## src/rtl/sar_search_4bit.sv

```systemverilog
`default_nettype none
// ============================================================================
//  Module   : sar_search_4bit
//  Purpose  : Successive-approximation controller. Drives trial values onto a
//             magnitude comparator's B input and rebuilds the unknown operand
//             A from the EQ/AGB/ALB flags, one bit per trial, MSB first.
//  Revision : 1.0 - initial release
// ============================================================================
module sar_search_4bit #(
   parameter int WIDTH = 4
) (
   input  logic             clk,
   input  logic             rst_n,
   input  logic             start,
   input  logic             cmp_eq,
   input  logic             cmp_agb,
   input  logic             cmp_alb,
   output logic [WIDTH-1:0] guess,
   output logic             busy,
   output logic             done,
   output logic [WIDTH-1:0] result,
   output logic             found,
   output logic             err
);

   localparam int IDX_W = (WIDTH > 1) ? $clog2(WIDTH) : 1;

   localparam logic [WIDTH-1:0] C_MSB     = WIDTH'(1) << (WIDTH - 1);
   localparam logic [IDX_W-1:0] C_TOP_IDX = IDX_W'(WIDTH - 1);

   typedef enum logic [1:0] {
      S_IDLE   = 2'd0,
      S_SETTLE = 2'd1,
      S_EVAL   = 2'd2,
      S_DONE   = 2'd3
   } state_t;

   state_t           r_state;
   logic [IDX_W-1:0] r_index;

   logic [WIDTH-1:0] w_cur_mask;
   logic [WIDTH-1:0] w_next_mask;
   logic [WIDTH-1:0] w_trial;
   logic             w_flags_ok;

   // Bit currently under test, and the next lower bit to try.
   assign w_cur_mask  = WIDTH'(1) << r_index;
   assign w_next_mask = w_cur_mask >> 1;

   // A below the guess means the trial bit was too large: drop it.
   assign w_trial = cmp_alb ? (guess & ~w_cur_mask) : guess;

   // Exactly one flag high: odd parity rules out two set, the AND rules out three.
   assign w_flags_ok = (cmp_eq ^ cmp_agb ^ cmp_alb) & ~(cmp_eq & cmp_agb & cmp_alb);

   // Search state machine; every output is registered here.
   always_ff @(posedge clk or negedge rst_n) begin
      if (!rst_n) begin
         r_state <= S_IDLE;
         r_index <= C_TOP_IDX;
         guess   <= '0;
         result  <= '0;
         found   <= 1'b0;
         err     <= 1'b0;
         busy    <= 1'b0;
         done    <= 1'b0;
      end else begin
         done <= 1'b0;
         case (r_state)
            S_IDLE: begin
               if (start) begin
                  guess   <= C_MSB;
                  r_index <= C_TOP_IDX;
                  found   <= 1'b0;
                  err     <= 1'b0;
                  busy    <= 1'b1;
                  r_state <= S_SETTLE;
               end
            end

            // Comparator needs one cycle to see the new guess.
            S_SETTLE: begin
               r_state <= S_EVAL;
            end

            S_EVAL: begin
               if (!w_flags_ok) begin
                  err     <= 1'b1;
                  result  <= '0;
                  found   <= 1'b0;
                  busy    <= 1'b0;
                  done    <= 1'b1;
                  r_state <= S_DONE;
               end else if (cmp_eq) begin
                  result  <= guess;
                  found   <= 1'b1;
                  busy    <= 1'b0;
                  done    <= 1'b1;
                  r_state <= S_DONE;
               end else if (r_index == '0) begin
                  // Only reachable for A == 0; value is inferred, not confirmed.
                  result  <= w_trial;
                  found   <= 1'b0;
                  busy    <= 1'b0;
                  done    <= 1'b1;
                  r_state <= S_DONE;
               end else begin
                  guess   <= w_trial | w_next_mask;
                  r_index <= r_index - IDX_W'(1);
                  r_state <= S_SETTLE;
               end
            end

            S_DONE: begin
               r_state <= S_IDLE;
            end

            default: begin
               r_state <= S_IDLE;
               busy    <= 1'b0;
            end
         endcase
      end
   end

endmodule
`default_nettype wire

```

## config.mk

```make
export PLATFORM = asap7
export DESIGN_NAME = sar_search_4bit
export DESIGN_NICKNAME = d
export VERILOG_FILES = /design/src/rtl/sar_search_4bit.sv
export SDC_FILE = /design/constraint.sdc
export NUM_CORES = 1
export LEC_CHECK = 0
export BUFFER_PORTS_ARGS = -buffer_cell BUFx3_ASAP7_75t_R
export CORE_MARGIN = 1.2
export CORE_UTILIZATION = 30
export CORNER = BC
export CTS_CLUSTER_DIAMETER = 10
export DETAILED_ROUTE_END_ITERATION = 6
export SYNTH_ARGS = -nofsm -noshare
export SYNTH_HDL_FRONTEND = slang
export SYNTH_SLANG_ARGS = --single-unit
```

## constraint.sdc

```tcl
# times in ps, capacitances in fF
create_clock -name clk -period 190 [get_ports clk]
set_input_delay 47.5 -clock clk [delete_from_list [all_inputs] [get_ports clk]]
set_output_delay 47.5 -clock clk [all_outputs]
set_load 0.5 [all_outputs]
```

Word-level counts from Yosys, hierarchy flattened:

Index checks and enable logic that the tools add are counted.

* flip-flop bits (word level): 16
* input bits: 6
* output and inout bits: 12
* word-level logic and storage cells: 70

* add/sub/neg operators: 1
* equality and inequality tests: 10
* shifts and indexed selects: 1
* muxes and demuxes: 34
* bitwise operators: 9
* reductions and logical operators: 7

Operator list (count)
* $mux W4: 8
* $mux W2: 8
* $mux W1: 12
* $ne A2 B2 Y1 const B: 5
* $pmux W2 S4: 1
* $pmux W4 S2: 1
* $pmux W1 S2: 3
* $reduce_and A3 Y1: 2
* $reduce_and A5 Y1: 1
* $and A4 B4 Y4: 1
* $eq A2 B2 Y1 const B: 2
* $logic_not A2 Y1: 2
* $ne A4 B4 Y1 const B: 1
* $not A4 Y4: 1
* $or A4 B3 Y4: 1
* $pmux W2 S2: 1
* $shl A1 B2 Y4 const A: 1
* $and A1 B1 Y1: 3
* $ne A3 B2 Y1 const B: 1
* $eq A2 B1 Y1 const B: 1
* $reduce_and A2 Y1: 1
* $reduce_bool A2 Y1: 1
* $sub A2 B1 Y2 const B: 1
* $xor A1 B1 Y1: 2
* $not A1 Y1: 1

Logic depth before layout (Yosys ltp):

Gate-level depths: netlist of the first run.

* word-level depth: 9
* mapped depth: 6
* mapped depth without buffers: 5

Least setup slack after synthesis of the first run:

OpenSTA, ideal clock, no wires.

* path type: input-to-reg
* start: in cmp_eq
* end: reg r_index[1]
* library setup time: 14.7 ps
* arrival time: 155.2 ps
* required time: 175.3 ps
* slack: 20.2 ps
* stages: 6
* buffers on the path: 2
* cells stage by stage: BUFx2 AOI21x1 AO211x2 BUFx3 OA211x2 OA21x2

* word-level cells in the longest chain between the ends: 6
* elaborated cells on any way between the ends: 9
* classes of those cells: 2 x eq/ne; 6 x bitwise; 1 x reduce/logical

Ends and longest elaborated chain
* start, declared: RTL line 15 `input logic cmp_eq,`
* $and A1 B1 Y1 (2 in a row): RTL line 54 `assign w_flags_ok = (cmp_eq ^ cmp_agb ^ cmp_alb) & ~(cmp_eq & cmp_agb & cmp_alb);`
* $not A1 Y1: RTL line 54
* $and A1 B1 Y1: RTL line 54
* $ne A2 B2 Y1 (no source line)
* $reduce_and A5 Y1 (no source line) *
* end signal, assigned: RTL line 109 `r_index <= r_index - IDX_W'(1);`
* end, declared: RTL line 39 `logic [IDX_W-1:0] r_index;`

Mark *: on every way between the ends. The rest lies on a longest branch, timed or not.
A chain may end at the register's enable or synchronous reset.

Final worst setup path of the first run:

* start: reg r_index[1]
* end: reg guess[3]

* word-level cells in the longest chain between the ends: 9
* elaborated cells on any way between the ends: 12
* classes of those cells: 1 x eq/ne; 1 x shift; 5 x mux; 3 x bitwise; 2 x reduce/logical

Ends and longest elaborated chain
* $shl A1 B2 Y4: RTL line 47 `assign w_cur_mask = WIDTH'(1) << r_index;`
* $not A4 Y4: RTL line 51 `assign w_trial = cmp_alb ? (guess & ~w_cur_mask) : guess;`
* $and A4 B4 Y4: RTL line 51
* $mux W4: RTL line 51
* $or A4 B3 Y4: RTL line 108 `guess <= w_trial | w_next_mask;`
* $mux W4: RTL line 100 `end else if (r_index == '0) begin`
* $mux W4: RTL line 94 `end else if (cmp_eq) begin`
* $mux W4: RTL line 87 `if (!w_flags_ok) begin`
* $pmux W4 S2: RTL line 69 `case (r_state)`
* end signal, assigned: RTL line 108
* end, declared: RTL line 18 `output logic [WIDTH-1:0] guess,`

Parallel ways exist; a longest one is shown, timed or not. The select of a mux whose other input is x is not followed.

==> impl_metrics.py, run 1 <==
metrics = {
    "run_status": {
        "status": "complete, no violations",
    },
    "cells_and_area": {
        "stdcell_area_um2": 15.85,
        "drive_above_1_share_pct": 32.77,
        "antenna_cells": 0,
        "final_util_pct": 40.39,
        "synthToLayoutAreaGrowth_pct": 28.48,
        "layout_common_cells": "20 x INVx1, 20 x BUFx3, 16 x DFFASRHQNx1, 16 x TIEHIx1, 5 x AO21x1",
        "nNetsFinal": 127,
        "fill_cells": 228,
    },
    "floorplan": {
        "die-area_um2": 77.65,
        "row_count": 23,
        "die_y_um": 8.812,
        "start_util_pct": 31.44,
        "die_w_um": 8.812,
        "coreArea_um2": 39.23,
        "io_pins": 18,
    },
    "synthesis": {
        "synth_compound_area_share_pct": 24.70,
        "synth_seq_area_share_pct": 49.17,
        "synth.top_cell.area_share_pct": 49.17,
        "netlist_top_cells_area": "DFFASRHQNx1 49%, INVx1 7.1%, AO32x1 3.8%",
        "postSynthCellCount": 86,
        "syn_area_um2": 12.34,
        "synthAdderAreaFrac_pct": 0,
        "yosysTopAreaCell": "DFFASRHQNx1",
        "yosys.area_share.xor_xnor_pct": 2.719,
        "syn-mean-instance-area_um2": 0.1434,
        "synthSimpleGateAreaFrac_pct": 11.70,
        "ys_seq_elements": 16,
        "synth_cell_types": 28,
        "synth_comb_area_leader": "compound AO/OA/AOI/OAI gates",
        "yosys_warnings": 1,
    },
    "clock_network": {
        "path_clk_slew_ps": 19,
        "cts_root_buf": "BUFx2",
        "clock_sinks": 16,
        "clock_path_buffers": 2,
        "post-cts-setup-buffers": 0,
        "cts_resized": 0,
        "htree_levels": 1,
        "hold_buffers": 0,
        "cts_made_buffers": 3,
        "clock_latency_ps": 31,
        "cts_tree": "built",
    },
    "global_route": {
        "grt_overflow": 0,
        "track_usage_pct": 4.061,
        "grt_pass1_vias": 857,
        "grt_pass1_wl_um": 400,
        "grt_max_degree": 17,
    },
    "sta": {
        "hold_violations": 0,
        "min_period_ps": 166.2,
        "fin_tns_setup_ps": 0,
        "setup_viol": 0,
        "drv_slew": 0,
        "fmax_ghz": 6.016,
        "fin_worst_skew_ps": 2.132,
        "fin_crit_sh_pct": 87.48,
        "tightest_slew_ps": 43.31,
        "relSlewSlack_pct": 86.47,
        "rsz0062_at_grt": "no",
    },
    "critical_path": {
        "required_ps": 220,
        "worstSetupStartpointType": "register",
        "max_stage_delay_ps": 55,
        "worstSetupPathType": "register to register",
        "cpMaxStageDelayCell": "DFFASRHQNx1",
        "path_max_fanout": 11,
        "end_kind": "register",
        "path_cells": "AOI21x1 -> AO211x2 -> INVx3 -> OR5x1 -> AO21x2",
        "arrival_ps": 196,
    },
    "route": {
        "postRouteAntennaNets": 0,
        "wl_m2_um": 96,
        "wirelength_um": 228,
        "m4_wirelength_um": 17,
        "dr_wl_m3_um": 101,
        "first_pass_iters": 3,
        "initialDrtViolationCount": 43,
        "vias_per_cell": 5.418,
        "avgRoutedWirePerCell_um": 1.382,
        "route.detailed.drc": 0,
        "vias": 894,
    },
    "min_path": {
        "hp-class": "input pin to async pin",
    },
    "placement": {
        "io_buffers": 17,
        "place_area_um2": 15.63,
        "dp_hpwl_um": 185.2,
        "place_congestion": 0.4730,
    },
    "flow_run": {
        "cap_viol_max_count": 0,
    },
    "pwr": {
        "p_leak_nw": 7.135,
        "finalPower_w": 0.0005123,
        "power.density_mw_per_mm2": 32320,
        "vdd_ir_drop_max_v": 0.008284,
    },
}
[power by group]
part / internal [W] / switching (W) / total [W]
sequential: 0.000168 / 0.0000309 / 0.000199
clock: 0.0000215 / 0.0000367 / 0.0000582
combinational: 0.000129 / 0.000126 / 0.000255
total: 0.000318 / 0.000194 / 0.000512
[registers in the layout (all words and copies together), names as in the netlist]
signal / count
err: 1
r_index: 2
done: 1
guess: 4
busy: 1
r_state: 2
result: 4
found: 1
[metrics by stage]
step / setup WS (ps) / instances / hold slack [ps]
CTS: 24.52 / 165 / 14.08
finish: 23.79 / 165 / 14.27
global placement: 10.38 / 162 / 37.97
global route: 17.98 / 165 / 13.97
floorplan: 20.18 / 101 / 21.71
detailed placement: 8.454 / 162 / 38.04
[cell usage after synthesis]
cell type	count
NAND2x1	1
INVx1	20
AOI21x1	1
AND2x2	3
OA211x2	3
BUFx2	3
XOR2x1	1
AO21x2	1
AOI211x1	1
TIEHIx1	1
OR5x1	3
OA33x2	1
OR4x1	2
OAI21x1	4
OR3x1	2
INVx3	1
OA21x2	4
DFFASRHQNx1	16
BUFx6f	1
AO21x1	5
OR2x2	1
AO211x2	1
OAI22x1	1
AND4x1	1
AO32x1	4
AND3x1	2
BUFx3	1
XNOR2x2	1
[logic make-up after synthesis]
| kind of cell | after synthesis |
|---|---|
| compound gates | 26 |
| xor+xnor | 2 |
| buf+inv | 26 |
| flops | 16 |
| other cells | 1 |
| simple gates | 15 |
[final cells by class]
class	count	area, um^2	area share (%)
inverter	21	0.9477	5.980
sequential	16	6.065	38.27
tap	46	1.341	8.464
clock buffer	3	0.2187	1.380
multi-input combinational	43	4.826	30.45
tie	16	0.6998	4.416
timing repair buffer	20	1.750	11.04
[metal layers]
layer	global-route usage [%]	up-vias	part of all wire [%]
M6	0	0	0
M7	0	-	0
M4	1.111	11	7.5
M3	7.407	51	44
M1	-	341	-
M5	2.206	0	5.3
M2	9.260	491	42
[critical path, delay by kind of cell (launching register included)]
family | cells | cell delay, ps
AOI/OAI and AO/OA | 3 | 65
buffers and inverters | 1 | 10
DFF | 1 | 55
and+or+nand+nor | 1 | 32
[final timing paths]
path | end | slack [ps] | start | cells past startpoint
hold / removal | err$_DFFE_PN0P_ | 14 | rst_n | 1
setup reg to reg | guess[3]$_DFFE_PN0P_ | 24 | r_index[1]$_DFFE_PN1P_ | 5
hold reg to reg | guess[0]$_DFFE_PN0P_ | 38 | guess[0]$_DFFE_PN0P_ | 1
setup / recovery | guess[3]$_DFFE_PN0P_ | 24 | r_index[1]$_DFFE_PN1P_ | 5
min in group clk | r_state[0]$_DFFE_PN0P_ | 36 | start | 3
max in group asynchronous | r_index[1]$_DFFE_PN1P_ | 150 | rst_n | 1
No activity file was read; power rests on OpenSTA's default activity.
==> run 2, diff against run 1 <==
--- a/config.mk
+++ b/config.mk
@@ -5,12 +5,12 @@
 export SDC_FILE = /design/constraint.sdc
 export NUM_CORES = 1
 export LEC_CHECK = 0
-export BUFFER_PORTS_ARGS = -buffer_cell BUFx3_ASAP7_75t_R
 export CORE_MARGIN = 1.2
 export CORE_UTILIZATION = 30
 export CORNER = BC
 export CTS_CLUSTER_DIAMETER = 10
 export DETAILED_ROUTE_END_ITERATION = 6
+export DONT_BUFFER_PORTS = 1
 export SYNTH_ARGS = -nofsm -noshare
 export SYNTH_HDL_FRONTEND = slang
 export SYNTH_SLANG_ARGS = --single-unit
==> run 2 against run 1 <==
Clock power up 48%. Total power down 3.5%. Non-clock buffer count down 16. Critical path depth unchanged. Utilization down 3.2 points. Critical endpoint unchanged. Largest cell class unchanged.
==> impl_metrics.py, run 2 (same netlist as run 1, synthesis figures left out) <==
metrics = {
    "clock_network": {
        "cts_made_buffers": 3,
        "clock_sinks": 16,
        "cts_tree": "built",
        "clock_path_buffers": 2,
        "cts_root_buf": "BUFx2",
        "htree_levels": 1,
        "cts_resized": 0,
        "path_clk_slew_ps": 22,
        "clock_latency_ps": 32,
    },
    "sta": {
        "relSlewSlack_pct": 82.79,
        "fmax_ghz": 6.048,
        "hold_violations": 0,
        "min_period_ps": 165.4,
        "fin_crit_sh_pct": 87.03,
        "rsz0062_at_grt": "no",
        "fin_tns_setup_ps": 0,
        "fin_worst_skew_ps": 2.283,
        "drv_slew": 0,
        "tightest_slew_ps": 55.08,
        "setup_viol": 0,
    },
    "cells_and_area": {
        "fill_cells": 196,
        "layout_commonest_cell": "INVx1",
        "synthToLayoutAreaGrowth_pct": 18.44,
        "nNetsFinal": 111,
        "drive_above_1_share_pct": 23.08,
        "multi_input_area_um2": 4.826,
        "antenna_cells": 0,
        "seq_area_um2": 6.065,
        "largestRegisters": "guess (4), result (4)",
        "layout_common_cells": "20 x INVx1, 16 x DFFASRHQNx1, 16 x TIEHIx1",
    },
    "route": {
        "dr_wl_m3_um": 115,
        "postRouteAntennaNets": 0,
        "vias": 839,
        "first_pass_iters": 2,
        "avgRoutedWirePerCell_um": 1.560,
        "wirelength_um": 234,
        "wl_m2_um": 83,
        "m4_wirelength_um": 26,
        "initialDrtViolationCount": 39,
        "route.detailed.drc": 0,
        "vias_per_cell": 5.593,
    },
    "critical_path": {
        "end_kind": "register",
        "worstSetupPathType": "register to register",
        "required_ps": 221,
        "path_max_fanout": 11,
        "worstSetupStartpointType": "register",
        "arrival_ps": 196,
    },
    "global_route": {
        "grt_max_degree": 17,
        "grt_pass1_wl_um": 385,
        "track_usage_pct": 3.869,
        "grt_pass1_vias": 807,
        "grt_overflow": 0,
    },
    "flow_run": {
        "cap_viol_max_count": 0,
    },
    "min_path": {
        "hp-class": "input pin to async pin",
    },
    "floorplan": {
        "die_w_um": 8.812,
        "die-area_um2": 77.65,
        "die_y_um": 8.812,
        "io_pins": 18,
        "start_util_pct": 31.44,
        "row_count": 23,
        "coreArea_um2": 39.23,
    },
    "pwr": {
        "power.density_mw_per_mm2": 33840,
        "vdd_ir_drop_max_v": 0.007951,
        "p_leak_nw": 5.961,
        "finalPower_w": 0.0004944,
    },
    "run_status": {
        "status": "complete, no violations",
    },
    "placement": {
        "io_buffers": 0,
        "dp_hpwl_um": 184.4,
        "place_congestion": 0.4770,
    },
}
[run 2: cell types whose count changed in the layout (fill, tap and decap cells not counted)]
cell and change:
BUFx3 -17, BUFx2 +1, BUFx8 +1
[run 2: worst max-delay path, stage by stage, from the launching register on]
cell         delay, ps
DFFASRHQNx1         55
AOI21x1             13
AO211x2             34
INVx3               10
OR5x1               32
AO21x2              17
[run 2: final cells by class]
cell class | instances | share of cell area, %
Tie cell | 16 | 4.790
Clock buffer | 4 | 2.695
Tap cell | 46 | 9.182
Inverter | 21 | 6.487
Sequential cell | 16 | 41.52
Timing Repair Buffer | 4 | 2.295
Multi-Input combinational cell | 43 | 33.03
[run 2: per-stage QoR]
stage	instances	hold WS, ps	cell area (um^2)	utilization [%]	worst slack [ps]
final	150	18.89	14.61	37.24	24.65
after global routing	150	18.16	14.61	37.24	18.45
after CTS	150	18.83	14.61	37.24	25.07
after detailed placement	145	26.45	14.14	36.05	26.33
after global placement	145	26.95	14.14	36.05	28.63
after floorplan	101	21.71	12.99	-	20.18
[run 2: report_power, final]
part           switching [W]  total (W)  internal [W]  leakage, nW
Combinational       0.000115   0.000209     0.0000940         3.91
Sequential         0.0000312   0.000199      0.000168         1.77
Clock              0.0000411  0.0000860     0.0000450        0.283
Total               0.000187   0.000494      0.000307         5.96
[run 2: path summary, 6_finish.rpt]
| path | startpoint | endpoint | slack, ps | depth (start not counted) |
|---|---|---|---|---|
| min in group clk | start | r_state[0]$_DFFE_PN0P_ | 23 | 2 |
| max in group asynchronous | rst_n | r_index[1]$_DFFE_PN1P_ | 142 | 1 |
| min | rst_n | guess[0]$_DFFE_PN0P_ | 19 | 1 |
| min reg2reg | guess[0]$_DFFE_PN0P_ | guess[0]$_DFFE_PN0P_ | 38 | 1 |
| max | r_index[1]$_DFFE_PN1P_ | guess[3]$_DFFE_PN0P_ | 25 | 5 |
| max reg2reg | r_index[1]$_DFFE_PN1P_ | guess[3]$_DFFE_PN0P_ | 25 | 5 |
[run 2: timing repair]
action	in CTS	in global routing
hold buffers	1	0
setup endpoints to repair	0	0
endpoints found under the hold margin	16	0
setup buffers	0	0
[run 2: metal layers]
metal | global-route usage [%] | part of all wire (%) | vias to the layer above
M1 | - | - | 310
M2 | 8.050 | 35 | 470
M3 | 7.774 | 49 | 49
M4 | 1.693 | 11 | 10
M5 | 1.379 | 3.8 | 0
M6 | 0 | 0 | 0
M7 | 0 | 0 | -
==> run 3, diff against run 2 <==
--- a/config.mk
+++ b/config.mk
@@ -11,6 +11,7 @@
 export CTS_CLUSTER_DIAMETER = 10
 export DETAILED_ROUTE_END_ITERATION = 6
 export DONT_BUFFER_PORTS = 1
+export REMOVE_ABC_BUFFERS = 1
 export SYNTH_ARGS = -nofsm -noshare
 export SYNTH_HDL_FRONTEND = slang
 export SYNTH_SLANG_ARGS = --single-unit
==> run 3 against run 2 <==
Setup slack lost 0.73 ps. Sequential power is essentially flat. Clock skew shrank 0.38 ps. Via count shrank 0.83%. Clock power is essentially flat. Die area is the same. Flip-flop and latch count is the same. First-iteration DRC count shrank 67%. Non-clock buffer count is the same. Critical path type unchanged. Largest power group unchanged. Highest routed layer unchanged.
==> impl_metrics.py, run 3 (same netlist as run 1, synthesis figures left out) <==
metrics = {
    "sta": {
        "fin_crit_sh_pct": 87.41,
        "hold_violations": 0,
        "fmax_ghz": 6.021,
        "min_period_ps": 166.1,
        "drv_slew": 0,
        "rsz0062_at_grt": "no",
        "hold_ws_ps": 19.10,
        "relSlewSlack_pct": 82.29,
        "tightest_slew_ps": 56.67,
        "fin_tns_setup_ps": 0,
        "setup_viol": 0,
        "fin_worst_skew_ps": 1.903,
    },
    "floorplan": {
        "start_util_pct": 31.44,
        "io_pins": 18,
        "die_y_um": 8.812,
        "die-area_um2": 77.65,
        "coreArea_um2": 39.23,
        "row_count": 23,
        "die_w_um": 8.812,
    },
    "cells_and_area": {
        "layout_common_cells": "20 x INVx1, 16 x DFFASRHQNx1, 16 x TIEHIx1",
        "synthToLayoutAreaGrowth_pct": 18.44,
        "antenna_cells": 0,
        "nNetsFinal": 111,
        "final_cells": 150,
        "layout_commonest_cell": "INVx1",
        "drive_above_1_share_pct": 23.08,
        "largestRegisters": "guess (4), result (4)",
    },
    "clock_network": {
        "htree_levels": 1,
        "post-cts-setup-buffers": 0,
        "clock_sinks": 16,
        "cts_made_buffers": 3,
        "cts_root_buf": "BUFx2",
        "clock_path_buffers": 2,
        "path_clk_slew_ps": 21,
        "clock_latency_ps": 32,
        "cts_tree": "built",
    },
    "route": {
        "avgRoutedWirePerCell_um": 1.587,
        "postRouteAntennaNets": 0,
        "first_pass_iters": 2,
        "vias": 832,
        "initialDrtViolationCount": 13,
        "wirelength_um": 238,
        "vias_per_cell": 5.547,
        "route.detailed.drc": 0,
    },
    "critical_path": {
        "worstSetupStartpointType": "register",
        "r2r-start": "r_index[1]$_DFFE_PN1P_",
        "worstSetupPathType": "register to register",
        "required_ps": 220,
        "reg2reg_slack_ps": 24,
        "path_max_fanout": 11,
        "end_kind": "register",
        "arrival_ps": 196,
        "rr_endpoint": "guess[3]$_DFFE_PN0P_",
        "path_cells": "AOI21x1 -> AO211x2 -> INVx3 -> OR5x1 -> AO21x2",
        "worstRegToRegCells": 5,
        "max_stage_delay_ps": 55,
        "cpMaxStageDelayCell": "DFFASRHQNx1",
    },
    "global_route": {
        "grt_overflow": 0,
        "grt_pass1_vias": 783,
        "grt_max_degree": 17,
        "track_usage_pct": 3.969,
        "grt_pass1_wl_um": 392,
    },
    "pwr": {
        "power.density_mw_per_mm2": 33810,
        "p_leak_nw": 5.961,
        "vdd_ir_drop_max_v": 0.007156,
    },
    "placement": {
        "io_buffers": 0,
        "dp_cells": 145,
        "dp_hpwl_um": 183.9,
        "place_congestion": 0.4812,
    },
    "flow_run": {
        "cap_viol_max_count": 0,
    },
    "run_status": {
        "status": "complete, no violations",
    },
    "min_path": {
        "hp-class": "input pin to async pin",
    },
}
run 3: cell counts in the layout (fill, tap and decap cells not counted):
Identical to the previous run, type by type.
run 3: worst max path at each step:
stage | from | endpoint | slack, ps | depth (start not counted)
2_1_floorplan | r_state[0]$_DFFE_PN0P_ | guess[3]$_DFFE_PN0P_ | 23 | 5
3_3_place_gp | cmp_alb | guess[3]$_DFFE_PN0P_ | 29 | 5
3_5_place_dp | r_index[1]$_DFFE_PN1P_ | guess[3]$_DFFE_PN0P_ | 27 | 5
4_1_cts | r_index[1]$_DFFE_PN1P_ | guess[3]$_DFFE_PN0P_ | 25 | 5
5_1_grt | r_index[1]$_DFFE_PN1P_ | guess[3]$_DFFE_PN0P_ | 20 | 5
6_report | r_index[1]$_DFFE_PN1P_ | guess[3]$_DFFE_PN0P_ | 24 | 5
run 3: per-layer routing:
metal / global-route usage, % / part of all wire (%) / vias to the layer above / wire [um]
M5: 1.324 / 4.6 / 0 / 11
M3: 7.407 / 45 / 49 / 106
M4: 1.693 / 11 / 12 / 25
M6: 0 / 0 / 0 / 0
M1: - / - / 310 / -
M2: 9.030 / 40 / 461 / 95
M7: 0 / 0 / - / 0
run 3: repair_timing:
item,in CTS,in global routing
gates resized for setup,0,0
setup endpoints to repair,0,0
hold endpoints to repair,16,0
hold buffers,1,0
run 3: worst max-delay path: cells and delay by family (launching register included):
family,cells,cell delay [ps]
AO/OA/AOI/OAI,3,65
flip-flops,1,55
buffers and inverters,1,10
AND/OR/NAND/NOR,1,32
run 3: metrics by stage:
| stage | instance area (um^2) | worst slack (ps) | power [W] | utilization [%] |
|---|---|---|---|---|
| 2_1_floorplan | 12.54 | 23.19 | 0.0003711 | - |
| 3_3_place_gp | 14.14 | 29.22 | 0.0004086 | 36.05 |
| 3_5_place_dp | 14.14 | 27.37 | 0.0004104 | 36.05 |
| 4_1_cts | 14.61 | 24.62 | 0.0004984 | 37.24 |
| 5_1_grt | 14.61 | 20.31 | 0.0005164 | 37.24 |
| 6_report | 14.61 | 23.91 | 0.0004939 | 37.24 |
run 3: area by class of cell:
class	count	area, um^2
tie cells	16	0.6998
well taps	46	1.341
repair buffers	4	0.3353
multi-input cells	43	4.826
flip-flops and latches	16	6.065
inverters	21	0.9477
fillers	209	24.63
clock buffers	4	0.3937
run 3: power by group:
group	internal (W)	switching (W)
registers	0.000168	0.0000311
clock network	0.0000450	0.0000410
logic	0.0000940	0.000115
total	0.000307	0.000187
